--- src/rtl/big_state_machine_if.sv ---
// FlippyBit controller bus: lane flags in, score/state/respawn out.
// Clock and reset stay plain ports on the controller.
interface big_state_machine_if;
    logic [2:0] game_over;
    logic [2:0] correct;
    logic [2:0] reset_signal;
    logic [7:0] score;
    logic [2:0] state;

    modport master (
        output game_over,
        output correct,
        input  reset_signal,
        input  score,
        input  state
    );

    modport slave (
        input  game_over,
        input  correct,
        output reset_signal,
        output score,
        output state
    );
endinterface

--- src/rtl/big_state_machine.sv ---
// FlippyBit three-lane game controller.
// Scores rising correct flags, saturating at 255; any lane loss ends the game.
module big_state_machine (
    input  logic                clock,
    input  logic                reset_button,
    big_state_machine_if.slave  bus
);
    typedef enum logic [2:0] {
        INIT      = 3'd0,
        PLAY      = 3'd1,
        GAME_OVER = 3'd2
    } state_t;

    state_t     state_q;
    state_t     state_d;
    logic [7:0] score_q;
    logic [7:0] score_d;
    logic [2:0] rst_q;
    logic [2:0] rst_d;
    logic [2:0] correct_prev;

    logic [2:0] rise;
    logic [1:0] n_rise;
    logic [8:0] sum;
    logic [7:0] score_sat;

    // Per-lane rising edges and the saturated score they would produce.
    always_comb begin
        rise      = bus.correct & ~correct_prev;
        n_rise    = {1'b0, rise[0]} + {1'b0, rise[1]} + {1'b0, rise[2]};
        sum       = {1'b0, score_q} + {7'b0, n_rise};
        score_sat = sum[8] ? 8'hFF : sum[7:0];
    end

    // Next-state, score and respawn request selection.
    always_comb begin
        state_d = state_q;
        score_d = score_q;
        rst_d   = rst_q;
        case (state_q)
            INIT: begin
                state_d = PLAY;
                rst_d   = 3'b000;
            end
            PLAY: begin
                if (|bus.game_over) begin
                    state_d = GAME_OVER;
                    rst_d   = 3'b111;
                end else begin
                    score_d = score_sat;
                    rst_d   = rise;
                end
            end
            GAME_OVER: begin
                rst_d = 3'b111;
            end
            default: begin
                state_d = INIT;
                rst_d   = 3'b111;
            end
        endcase
    end

    // State registers with synchronous restart taking priority.
    always_ff @(posedge clock) begin
        if (reset_button) begin
            state_q      <= INIT;
            score_q      <= 8'd0;
            rst_q        <= 3'b111;
            correct_prev <= 3'b000;
        end else begin
            state_q      <= state_d;
            score_q      <= score_d;
            rst_q        <= rst_d;
            correct_prev <= bus.correct;
        end
    end

    assign bus.state        = state_q;
    assign bus.score        = score_q;
    assign bus.reset_signal = rst_q;
endmodule

--- src/flat_wrapper.sv ---
// flat-port wrapper written by rule: the top's interface ports become plain ports
module big_state_machine_flat 
  (clock, reset_button, bus_game_over, bus_correct, bus_reset_signal, bus_score, bus_state);
  big_state_machine_if bus_i ();
  input  logic clock;
  input  logic reset_button;
  input wire logic [$bits(bus_i.game_over)-1:0] bus_game_over;
  input wire logic [$bits(bus_i.correct)-1:0] bus_correct;
  output wire logic [$bits(bus_i.reset_signal)-1:0] bus_reset_signal;
  output wire logic [$bits(bus_i.score)-1:0] bus_score;
  output wire logic [$bits(bus_i.state)-1:0] bus_state;
  assign bus_i.game_over = bus_game_over;
  assign bus_i.correct = bus_correct;
  assign bus_reset_signal = bus_i.reset_signal;
  assign bus_score = bus_i.score;
  assign bus_state = bus_i.state;
  big_state_machine u_core (.clock(clock), .reset_button(reset_button), .bus(bus_i));
endmodule
--- config.mk ---
export PLATFORM = asap7
export DESIGN_NAME = big_state_machine_flat
export DESIGN_NICKNAME = d
export VERILOG_FILES = /design/src/rtl/big_state_machine_if.sv /design/src/rtl/big_state_machine.sv /design/src/flat_wrapper.sv
export SDC_FILE = /design/constraint.sdc
export NUM_CORES = 1
export LEC_CHECK = 0
export BUFFER_PORTS_ARGS = -buffer_cell BUFx2_ASAP7_75t_R
export CORE_MARGIN = 2.5
export CORE_UTILIZATION = 25
export CORNER = BC
export CTS_CLUSTER_DIAMETER = 25
export CTS_CLUSTER_SIZE = 25
export DETAILED_ROUTE_END_ITERATION = 16
export GPL_ROUTABILITY_DRIVEN = 0
export GPL_TIMING_DRIVEN = 0
export SYNTH_ARGS = -nofsm -noshare
export SYNTH_HDL_FRONTEND = slang
export SYNTH_SLANG_ARGS = --single-unit
export TNS_END_PERCENT = 20
--- constraint.sdc ---
# times in ps, capacitances in fF
create_clock -name clock -period 650 [get_ports clock]
set_input_delay 97.5 -clock clock [delete_from_list [all_inputs] [get_ports clock]]
set_output_delay 97.5 -clock clock [all_outputs]
set_load 2 [all_outputs]
==> metrics.txt <==
r2r setup slk=about 380 ps; Cell Pwr Density=5460 nW/um^2; Initial Util=0.270; Logic pwr share=0.191; M3 wire len=85 um; crit-path max FO=6; M4 WL post-DR=40 um; port bufs=19; CTS buffer count=3; Routed WL per cell=~1.5 um; routed vias=roughly 750; Worst Path Required=between 600 and 700 ps; Sw Pwr=approximately 21 uW; CORE AREA=40.9 sq um; Worst path top cell family by delay=simple AND/OR/NAND/NOR gates; Setup Fix Bufs, Post-CTS=0; post-CTS sizing=0; WL M2=between 80 and 90 um; slowest stage cell on the critical path=OR5x1; num rows=23; Primary FF master, synth=DFFHQNx1; synth top area cells=DFFHQNx1 42%, INVx1 5.9%, AND2x2 4.7%; Async S/R FF share, synth=0; max_slew headroom=0.867; nets=between 100 and 150; # setup viols final=0; crit path from=bus_correct[0]; Mapped Area=11.1 sq um; Layout fillers=197; Lkg Pwr=just over 8 nW; share of cells above drive strength 1=0.434; Post-DRT Antenna Nets=0; post-synth net total=93; Worst-Skew Late Latency=~32 ps; final wirelength=223 um; I/O pins=22; hold buffers post-CTS=0; post-layout util=0.345; largest net degree at the start of global routing=10; Peak Freq=~3.3 GHz; Final Skew=approximately 2.1 ps; die area=~140 sq um; crit path time final=306 ps; CTS tree=done; gr usage total=0.0215; Die H=about 12 um; synth-to-layout area growth=27.7%; GRT overflow=0; critical path endpoint category=flop; CP Class=input port to flop; Antenna Diode Count=0; Detailed Routing Iterations Pass 1=3; Post-Syn Instances=83; Synth Warn #=1; Reg-to-Reg Start=u_core.correct_prev[0]; Vias/cell=approximately 4.9; Register Area=around 4.7 sq um; vias in the first global route=between 700 and 800; post-synth top area cell=DFFHQNx1; critical path arrival=~340 ps; max-slew violation count=0; status=completed; actual slew at the worst max-slew pin=approximately 43 ps; global-route wire length before repair=about 360 um; CP cell instances=BUFx2 -> AND2x2 -> FAx1 -> OR2x2 -> FAx1 -> INVx1 -> OR5x1 -> OR5x1 -> OA221x2; Max VDD drop=between 1 and 1.5 mV; H-tree levels=1; post-synth top area share=0.422; clock share of power=0.286; switch share=0.269; max-cap violations=0; cell-internal power=about 56 uW; die width=around 12 um; library cells used by synthesis=26; DR iter-0 viols=20; Post-Syn Area per Cell=between 0.1 and 0.15 sq um; clk slew on worst S/H paths=~21 ps; DP Wirelength=between 150 and 200 um; CP max stage delay=between 40 and 50 ps; CP Buf/Inv Count=2; CTS root buffer=BUFx2; register bit total from synthesis=16; Clock Sinks=16; sequential share of the synthesized area=0.422; HP Start=u_core.bus.score[7]; Hold Path Class=flop to flop; unrepaired setup endpoints after global routing=false; TNS Setup=0 ps; CP Launch Type=input port; final period utilization=0.471; Fin. Hold Viols=0; area of the multi-input gates=5.34 sq um; clk buf depth=2; Post-route DRC=0; Pwr Total=around 77 uW; Sequential Power Share=0.523
## cell families (layout without fill, tap and decap cells)
family,after synthesis,in the layout,share of synthesized area
XOR/XNOR,2,2,0.0290
AND/OR/NAND/NOR,26,26,0.232
buffers and inverters,20,43,0.0910
adder cells (fa/ha/maj),2,2,0.0369
AO/OA/AOI/OAI,16,16,0.185
other,1,1,0.00396
flip-flops,16,16,0.422
## final timing paths
path / to / depth (start not counted)
max reg2reg: u_core.bus.score[6] / 8
max: u_core.bus.score[6] / 9
min: u_core.bus.score[7] / 1
min reg2reg: u_core.bus.score[7] / 1
## power groups by stage
| stage | Sequential, mW | Combinational (mW) | Clock (mW) |
|---|---|---|---|
| finish | 0.0403 | 0.0147 | 0.0221 |
| global route | 0.0404 | 0.0156 | 0.0235 |
| CTS | 0.0403 | 0.0150 | 0.0225 |
| detailed placement | 0.0418 | 0.0149 | 0 |
| global placement | 0.0417 | 0.0148 | 0 |
| floorplan | 0.0417 | 0.0111 | 0 |
## layout make-up
class | instances | area share
Inverter | 16 | 0.0506
Tap cell | 46 | 0.0950
Multi-Input combinational cell | 46 | 0.378
Buffer | 4 | 0.0207
Tie cell | 1 | 0.00310
Clock buffer | 4 | 0.0238
Timing Repair Buffer | 19 | 0.0981
Sequential cell | 16 | 0.331
## worst reg2reg max path, stage by stage (launching register included)
cell	delay, ps
DFFHQNx1	36
AND2x2	20
FAx1	45
OR2x2	24
FAx1	20
INVx1	8
OR5x1	46
OR5x1	43
OA221x2	25
## per-layer routing
metal / global-route usage / part of all wire / vias up
M1: - / - / 316
M2: 0.0402 / 0.37 / 382
M3: 0.0336 / 0.38 / 41
M4: 0.0250 / 0.18 / 10
M5: 0.00900 / 0.054 / 0
M6: 0 / 0 / 0
M7: 0 / 0 / -
## cells in the final DEF, fill, tap and decap left out, types with 2 or more instances in the layout
master and count:
BUFx2 26, DFFHQNx1 16, INVx1 15, AND2x2 6, NAND2x1 6, AOI21x1 4, OA211x2 3, OR5x1 3
AO21x1 3, AND4x1 2, XNOR2x2 2, OR4x2 2, AND3x1 2, OAI21x1 2, FAx1 2
## sequential cells by signal, indices dropped and copies added (netlist names)
name,count
u_core.bus.score,8
u_core.bus.state,2
u_core.correct_prev,3
u_core.bus.reset_signal,3
## synth_stat cells, types with 2 or more instances
cell type and number:
AO21x1 3, XNOR2x2 2, FAx1 2, AND4x1 2, OR4x2 2, DFFHQNx1 16
BUFx2 4, AND3x1 2, OA211x2 3, INVx1 15, AOI21x1 4, OAI21x1 2
AND2x2 6, NAND2x1 6, OR5x1 3
## metrics by stage
stage	area (sq um)	setup WS, ps	hold slack (ps)	std cells
2_1_floorplan	11.1	329	37.2	83
6_report	14.1	344	38.6	152
3_5_place_dp	13.8	303	38.8	148
4_1_cts	14.1	344	39.1	152
3_3_place_gp	13.8	305	38.7	148
5_1_grt	14.1	339	41.3	152
Power figures use the tool's default switching activity.
